## src/rtl/multi_channel_trigger_sequencer.sv

```systemverilog
// ----------------------------------------------------------------------------
// multi_channel_trigger_sequencer
//
// Purpose:
//   Fans one pre-synchronised trigger pulse out to NUM_CH independent channels.
//   Each armed, idle channel that sees the trigger plays a burst from its
//   active configuration: D delay cycles, then N pulses of W high cycles
//   separated by G low cycles. Configuration is double-buffered. cfg_we writes
//   a shadow field, and cfg_commit requests a shadow -> active copy. The copy
//   is applied only while the channel is idle.
//
// Optional feature (macro TRIG_TIMESTAMP_EN):
//   Adds a free-running TS_W-bit counter, the ts_out and ts_valid ports, and a
//   per-channel capture of the counter value in the accept cycle.
//
// Ports:
//   clk          in   single rising-edge clock
//   rst_n        in   synchronous reset, active-low
//   trig_pulse   in   1-cycle trigger (already synchronised / edge-detected)
//   arm          in   [NUM_CH]  per-channel trigger acceptance enable (level)
//   abort        in   [NUM_CH]  per-channel kill of a running burst
//   cfg_we       in   write cfg_wdata into shadow field cfg_addr of channel cfg_ch
//   cfg_ch       in   [CH_W]    channel select
//   cfg_addr     in   [2]       0 delay, 1 width, 2 gap, 3 count (low COUNT_W bits)
//   cfg_wdata    in   [DELAY_W] write data
//   cfg_commit   in   [NUM_CH]  request shadow -> active copy
//   miss_clr     in   [NUM_CH]  clear sticky missed flag
//   trig_out     out  [NUM_CH]  registered burst outputs
//   busy         out  [NUM_CH]  channel not idle
//   done         out  [NUM_CH]  1-cycle pulse at burst completion
//   missed       out  [NUM_CH]  sticky: trigger seen while armed and busy
//   commit_pend  out  [NUM_CH]  commit requested, not yet applied
//   ts_out       out  [NUM_CH*TS_W] accept timestamps (TRIG_TIMESTAMP_EN only)
//   ts_valid     out  [NUM_CH]  1-cycle pulse after accept (TRIG_TIMESTAMP_EN only)
// ----------------------------------------------------------------------------
module multi_channel_trigger_sequencer #(
    parameter int unsigned  NUM_CH  = 4,
    parameter int unsigned  DELAY_W = 32,
    parameter int unsigned  COUNT_W = 8,
    parameter int unsigned  TS_W    = 32,
    localparam int unsigned CH_W    = (NUM_CH > 1) ? $clog2(NUM_CH) : 1
) (
    input  logic                 clk,
    input  logic                 rst_n,
    input  logic                 trig_pulse,
    input  logic [NUM_CH-1:0]    arm,
    input  logic [NUM_CH-1:0]    abort,
    input  logic                 cfg_we,
    input  logic [CH_W-1:0]      cfg_ch,
    input  logic [1:0]           cfg_addr,
    input  logic [DELAY_W-1:0]   cfg_wdata,
    input  logic [NUM_CH-1:0]    cfg_commit,
    input  logic [NUM_CH-1:0]    miss_clr,
    output logic [NUM_CH-1:0]    trig_out,
    output logic [NUM_CH-1:0]    busy,
    output logic [NUM_CH-1:0]    done,
    output logic [NUM_CH-1:0]    missed,
`ifdef TRIG_TIMESTAMP_EN
    output logic [NUM_CH-1:0]    commit_pend,
    output logic [NUM_CH*TS_W-1:0] ts_out,
    output logic [NUM_CH-1:0]    ts_valid
`else
    output logic [NUM_CH-1:0]    commit_pend
`endif
);

    typedef enum logic [1:0] {
        StIdle  = 2'd0,
        StDelay = 2'd1,
        StPulse = 2'd2,
        StGap   = 2'd3
    } state_e;

    // Elaboration-time parameter sanity check.
    if (NUM_CH < 1 || NUM_CH > 16 || COUNT_W > DELAY_W || TS_W < 1) begin : g_param_check
        $error("multi_channel_trigger_sequencer: unsupported parameter set");
    end

`ifdef TRIG_TIMESTAMP_EN
    logic [TS_W-1:0] ts_cnt_q, ts_cnt_d;

    always_comb begin
        ts_cnt_d = ts_cnt_q + TS_W'(1);
    end

    always_ff @(posedge clk) begin
        if (!rst_n) begin
            ts_cnt_q <= '0;
        end else begin
            ts_cnt_q <= ts_cnt_d;
        end
    end
`endif

    for (genvar gi = 0; gi < NUM_CH; gi++) begin : g_ch
        state_e             state_q, state_d;
        logic [DELAY_W-1:0] cnt_q, cnt_d;      // cycles left in current phase, incl. this one
        logic [COUNT_W-1:0] left_q, left_d;    // pulses left, incl. the current one

        logic [DELAY_W-1:0] sh_dly_q, sh_dly_d, sh_wid_q, sh_wid_d, sh_gap_q, sh_gap_d;
        logic [COUNT_W-1:0] sh_num_q, sh_num_d;
        logic [DELAY_W-1:0] act_dly_q, act_dly_d, act_wid_q, act_wid_d, act_gap_q, act_gap_d;
        logic [COUNT_W-1:0] act_num_q, act_num_d;

        logic pend_q, pend_d;
        logic missed_q, missed_d;
        logic trig_q, trig_d;
        logic busy_q, busy_d;
        logic done_q, done_d;

        logic               sel;
        logic               accept;
        logic               copy;
        logic [DELAY_W-1:0] wid_eff, gap_eff;
        logic [COUNT_W-1:0] num_eff;

        // Active config can only change while idle, so it is stable for the
        // whole burst; it serves as the accept-time snapshot without extra flops.
        always_comb begin
            sel     = cfg_we && (cfg_ch == CH_W'(gi));
            accept  = trig_pulse && arm[gi] && (state_q == StIdle) && !abort[gi];
            copy    = pend_q && (state_q == StIdle) && !accept;
            wid_eff = (act_wid_q == '0) ? DELAY_W'(1) : act_wid_q;
            gap_eff = (act_gap_q == '0) ? DELAY_W'(1) : act_gap_q;
            num_eff = (act_num_q == '0) ? COUNT_W'(1) : act_num_q;
        end

        // Shadow / active configuration and commit handshake.
        always_comb begin
            sh_dly_d  = sh_dly_q;
            sh_wid_d  = sh_wid_q;
            sh_gap_d  = sh_gap_q;
            sh_num_d  = sh_num_q;
            act_dly_d = act_dly_q;
            act_wid_d = act_wid_q;
            act_gap_d = act_gap_q;
            act_num_d = act_num_q;
            if (sel) begin
                case (cfg_addr)
                    2'd0:    sh_dly_d = cfg_wdata;
                    2'd1:    sh_wid_d = cfg_wdata;
                    2'd2:    sh_gap_d = cfg_wdata;
                    default: sh_num_d = cfg_wdata[COUNT_W-1:0];
                endcase
            end
            if (copy) begin
                act_dly_d = sh_dly_q;
                act_wid_d = sh_wid_q;
                act_gap_d = sh_gap_q;
                act_num_d = sh_num_q;
            end
            // A new request in the copy cycle keeps the flag set.
            pend_d = (pend_q && !copy) || cfg_commit[gi];
        end

        // Burst sequencer.
        always_comb begin
            state_d = state_q;
            cnt_d   = cnt_q;
            left_d  = left_q;
            done_d  = 1'b0;
            if (abort[gi]) begin
                state_d = StIdle;
            end else begin
                case (state_q)
                    StIdle: begin
                        if (accept) begin
                            left_d = num_eff;
                            if (act_dly_q == '0) begin
                                state_d = StPulse;
                                cnt_d   = wid_eff;
                            end else begin
                                state_d = StDelay;
                                cnt_d   = act_dly_q;
                            end
                        end
                    end
                    StDelay: begin
                        if (cnt_q <= DELAY_W'(1)) begin
                            state_d = StPulse;
                            cnt_d   = wid_eff;
                        end else begin
                            cnt_d = cnt_q - DELAY_W'(1);
                        end
                    end
                    StPulse: begin
                        if (cnt_q <= DELAY_W'(1)) begin
                            if (left_q <= COUNT_W'(1)) begin
                                state_d = StIdle;
                                done_d  = 1'b1;
                            end else begin
                                state_d = StGap;
                                cnt_d   = gap_eff;
                                left_d  = left_q - COUNT_W'(1);
                            end
                        end else begin
                            cnt_d = cnt_q - DELAY_W'(1);
                        end
                    end
                    StGap: begin
                        if (cnt_q <= DELAY_W'(1)) begin
                            state_d = StPulse;
                            cnt_d   = wid_eff;
                        end else begin
                            cnt_d = cnt_q - DELAY_W'(1);
                        end
                    end
                    default: state_d = StIdle;
                endcase
            end
            // Outputs are registered copies of the next state.
            trig_d   = (state_d == StPulse);
            busy_d   = (state_d != StIdle);
            // Set has priority over clear.
            missed_d = (trig_pulse && arm[gi] && (state_q != StIdle)) ||
                       (missed_q && !miss_clr[gi]);
        end

        always_ff @(posedge clk) begin
            if (!rst_n) begin
                state_q   <= StIdle;
                cnt_q     <= '0;
                left_q    <= '0;
                sh_dly_q  <= '0;
                sh_wid_q  <= DELAY_W'(1);
                sh_gap_q  <= DELAY_W'(1);
                sh_num_q  <= COUNT_W'(1);
                act_dly_q <= '0;
                act_wid_q <= DELAY_W'(1);
                act_gap_q <= DELAY_W'(1);
                act_num_q <= COUNT_W'(1);
                pend_q    <= 1'b0;
                missed_q  <= 1'b0;
                trig_q    <= 1'b0;
                busy_q    <= 1'b0;
                done_q    <= 1'b0;
            end else begin
                state_q   <= state_d;
                cnt_q     <= cnt_d;
                left_q    <= left_d;
                sh_dly_q  <= sh_dly_d;
                sh_wid_q  <= sh_wid_d;
                sh_gap_q  <= sh_gap_d;
                sh_num_q  <= sh_num_d;
                act_dly_q <= act_dly_d;
                act_wid_q <= act_wid_d;
                act_gap_q <= act_gap_d;
                act_num_q <= act_num_d;
                pend_q    <= pend_d;
                missed_q  <= missed_d;
                trig_q    <= trig_d;
                busy_q    <= busy_d;
                done_q    <= done_d;
            end
        end

        assign trig_out[gi]    = trig_q;
        assign busy[gi]        = busy_q;
        assign done[gi]        = done_q;
        assign missed[gi]      = missed_q;
        assign commit_pend[gi] = pend_q;

`ifdef TRIG_TIMESTAMP_EN
        logic [TS_W-1:0] ts_q, ts_d;
        logic            tsv_q, tsv_d;

        always_comb begin
            ts_d  = accept ? ts_cnt_q : ts_q;
            tsv_d = accept;
        end

        always_ff @(posedge clk) begin
            if (!rst_n) begin
                ts_q  <= '0;
                tsv_q <= 1'b0;
            end else begin
                ts_q  <= ts_d;
                tsv_q <= tsv_d;
            end
        end

        assign ts_out[gi*TS_W +: TS_W] = ts_q;
        assign ts_valid[gi]            = tsv_q;
`endif
    end

endmodule

```

## config.mk

```make
export PLATFORM = asap7
export DESIGN_NAME = multi_channel_trigger_sequencer
export DESIGN_NICKNAME = d
export VERILOG_FILES = /design/src/rtl/multi_channel_trigger_sequencer.sv
export SDC_FILE = /design/constraint.sdc
export NUM_CORES = 2
export LEC_CHECK = 0
export BUFFER_PORTS_ARGS = -buffer_cell BUFx2_ASAP7_75t_R
export CAP_MARGIN = 5
export CORE_MARGIN = 1.2
export CORE_UTILIZATION = 30
export CORNER = TC
export CTS_CLUSTER_SIZE = 25
export DETAILED_ROUTE_END_ITERATION = 16
export HOLD_SLACK_MARGIN = 6.0
export SLEW_MARGIN = 25
export SYNTH_ARGS = -nofsm -noshare
export SYNTH_HDL_FRONTEND = slang
export SYNTH_SLANG_ARGS = --single-unit
```

## constraint.sdc

```tcl
# times in ps, capacitances in fF
create_clock -name clk -period 1030 [get_ports clk]
set_input_delay 206 -clock clk [delete_from_list [all_inputs] [get_ports clk]]
set_output_delay 206 -clock clk [all_outputs]
set_load 0.5 [all_outputs]
```

==> metrics.yaml <==
pwr:
  p_comb_frac: 0.168
  switching_share: 0.259
  ir_worst_vdd_mv: 2.69
  sequentialPowerShare: 0.458
  internal_power_uw: 2130
  leakage_uw: 0.672
  power_density_nw_per_um2: 3950
  clockPowerShare: 0.374
  p_switching_uw: 745
critical_path:
  reg2reg_to: "g_ch[0].act_gap_q[24]"
  path_depth: 6
  worstPathCellList: "NAND2x1 > OR3x1 > BUFx6f > BUFx24 > NAND2x1 > OA211x2"
  arrival_ps: 621
  cp_top_family: "simple AND/OR/NAND/NOR gates"
  regToRegSetupSlack_ps: 492
  worst_path_max_delay_cell: "NAND2x1"
  worst-r2r-cell-count: 6
  worstSetupPathType: "flop to flop"
  r2r_start: "g_ch[0].state_q[1]"
  worstPathMaxFanout: 65
  cp-end-kind: "flop"
  startpoint: "g_ch[0].state_q[1]"
  cpMostUsedCell: "NAND2x1"
  startpoint_type: "flop"
  cp.required_ps: 1113
  crit_path_end: "g_ch[0].act_gap_q[24]"
  worst-path-buf-inv: 2
  cpPeakStageDelay_ps: 150
cts:
  clockRootBuffer: "BUFx16f"
  cts_tree: "done"
  cts.htree.levels: 2
  clock-sinks: 1020
  cts_hold_buffers: 0
  cts_setup_buffers: 0
  cts_resized: 0
  clockBufferDepth: 3
  cts_buffers: 54
  insertion_delay_ps: 99
  clkTransAtPathRegs_ps: 19
timing:
  rsz0062_at_grt: "no"
  fin_crit_ps: 538
  worst_slack_ps: 492
  max_freq_ghz: 1.86
  post-route-period-util: 0.522
  finalSetupViolCount: 0
  hold_viol_final: 0
  worst_pin_slew_ps: 233
  drv_slew: 0
  tns_ps: 0
  skew_ps: 12.4
  relSlewSlack: 0.271
routing:
  wl_m4_mm: 1.26
  vias: 47700
  vias_per_cell: 8.69
  drt-m2-wl_mm: 7.24
  wire_per_inst_um: 3.00
  drc: 0
  drt_iter0_drc: 1676
  route.m3.wl_mm: 7.67
  postRouteAntennaNets: 0
  dr.pass1.iters: 4
  totalWireLength_mm: 16.4
floorplan:
  core_um2: 2320
  fp.dieArea_um2: 2570
  ios: 76
  rows: 178
  die-height_um: 50.7
  initial_core_util: 0.302
  die_w_um: 50.7
global_route:
  grt_pass1_vias: 40700
  grt-busiest-layer: "M2"
  use_m3: 0.142
  grt_overflow: 0
  track_usage: 0.0735
  grt_max_degree: 250
  grt_first_pass_wirelength_mm: 24.2
  grtUsagem2: 0.194
  use_m4: 0.0120
place:
  hpwl_mm: 10.1
  routabilityCongestion: 0.567
  post-place-cells: 5369
  io_buffers: 75
  dpl_worst_slack_ps: 451
final_layout:
  drive_gt1_frac: 0.308
  final_cells: 5486
  diodes: 0
  syn2layout_area_growth_pct: 3.77
  finish.utilization: 0.313
  finalNetCount: 5051
worst_hold_path:
  hp-start: "g_ch[3].sh_wid_q[0]"
  hold_path_class: "flop to flop"
logic_synthesis:
  ys_types: 43
  async_reset_ff_frac: 0
  synth.area.top_cells: "DFFHQNx1 43%, OA211x2 15%, NAND2x1 12%"
  synth_seq_cells: 1020
  ys_warn_count: 1
  synth_nets: 5332
  syn_inst: 5276
  syn_area_um2: 700
  synth_top_area_share: 0.425
  ys_seq_area_frac: 0.425
  synth_ff_type: "DFFHQNx1"
  synth_top_cell_by_area: "DFFHQNx1"
  synth.avg_cell_area_um2: 0.133
status:
  outcome: "finished clean"
run:
  cap_violations: 0
-- worst register-to-register path: cells and delay by family, from the launching register on --
kind	cells	stage delay, ps
simple gates	3	246
flops	1	127
buf+inv	2	117
compound gates	1	38
-- Yosys cell counts (4+ instances only) --
master / number
AO21x1: 155
AND5x1: 47
OR2x2: 33
AOI211x1: 13
AOI21x1: 54
OR4x1: 24
AND2x2: 101
AND4x1: 147
AO22x1: 37
OA21x2: 129
OA22x2: 34
OA211x2: 898
AO32x1: 63
INVx1: 517
AO221x1: 23
OAI22x1: 69
BUFx2: 459
OR3x1: 66
AND4x2: 4
NOR2x1: 73
AND3x1: 125
DFFHQNx1: 1020
BUFx3: 9
XNOR2x2: 74
NAND3x1: 17
OA222x2: 8
OAI21x1: 60
XOR2x2: 16
AOI22x1: 19
NAND2x1: 956
-- flip-flops by register name (all words and copies together) (netlist names), 8 cells and up --
signal,cells
g_ch.state_q,8
g_ch.act_wid_q,128
g_ch.sh_wid_q,128
g_ch.sh_num_q,32
g_ch.act_num_q,32
g_ch.left_q,32
g_ch.act_dly_q,128
g_ch.sh_dly_q,128
g_ch.cnt_q,128
g_ch.act_gap_q,128
g_ch.sh_gap_q,128
-- power groups by stage --
stage          clock network (uW)  logic, uW  registers [uW]
4_1_cts                      1080        475            1320
3_5_place_dp                    0        473            1360
3_3_place_gp                    0        470            1360
6_report                     1070        482            1310
5_1_grt                      1120        503            1320
2_1_floorplan                   0        425            1340
-- per-stage QoR --
stage                     total power (uW)  hold slack, ps  instance area [um2]
after floorplan                       1770            62.9                  700
after global placement                1830            66.3                  688
after detailed placement              1830            66.4                  689
after CTS                             2870            65.1                  721
after global routing                  2940            67.2                  726
final                                 2870            63.3                  726
-- area by class of cell --
cell class,instances,area [um2]
repair buffers,139,16.9
fillers,9954,1590
flip-flops and latches,1020,297
multi-input cells,3263,344
clock inverters,20,3.22
well taps,446,13.0
inverters,517,22.6
clock buffers,81,28.7
-- worst min path at each step --
stage,endpoint,slack [ps],cells after the start
detailed placement,g_ch[1].cnt_q[5],66,1
global route,g_ch[3].act_wid_q[0],67,2
floorplan,g_ch[1].cnt_q[5],63,1
finish,g_ch[3].act_wid_q[0],63,2
CTS,g_ch[3].act_wid_q[0],65,2
global placement,g_ch[1].cnt_q[5],66,1
-- placed cells by master (no fill, tap or decap), types with 73 or more instances in the layout --
cell	n
AND2x2	101
AND3x1	125
AND4x1	147
AO21x1	155
BUFx2	81
DFFHQNx1	1019
INVx1	516
NAND2x1	956
NOR2x1	73
OA211x2	898
OA21x2	129
XNOR2x2	74
-- per-layer routing --
metal  vias to the layer above  part of all wire
M7                           -                 0
M6                           0                 0
M5                           0             0.017
M4                         160             0.077
M3                        2311              0.47
M2                       27300              0.44
M1                       17900                 -
-- kinds of logic after synthesis --
kind of cell,synth area share
AND/OR/NAND/NOR,0.209
AO/OA/AOI/OAI,0.263
flip-flops,0.425
buffers and inverters,0.0831
XOR/XNOR,0.0206
No activity file was read; power rests on OpenSTA's default activity.
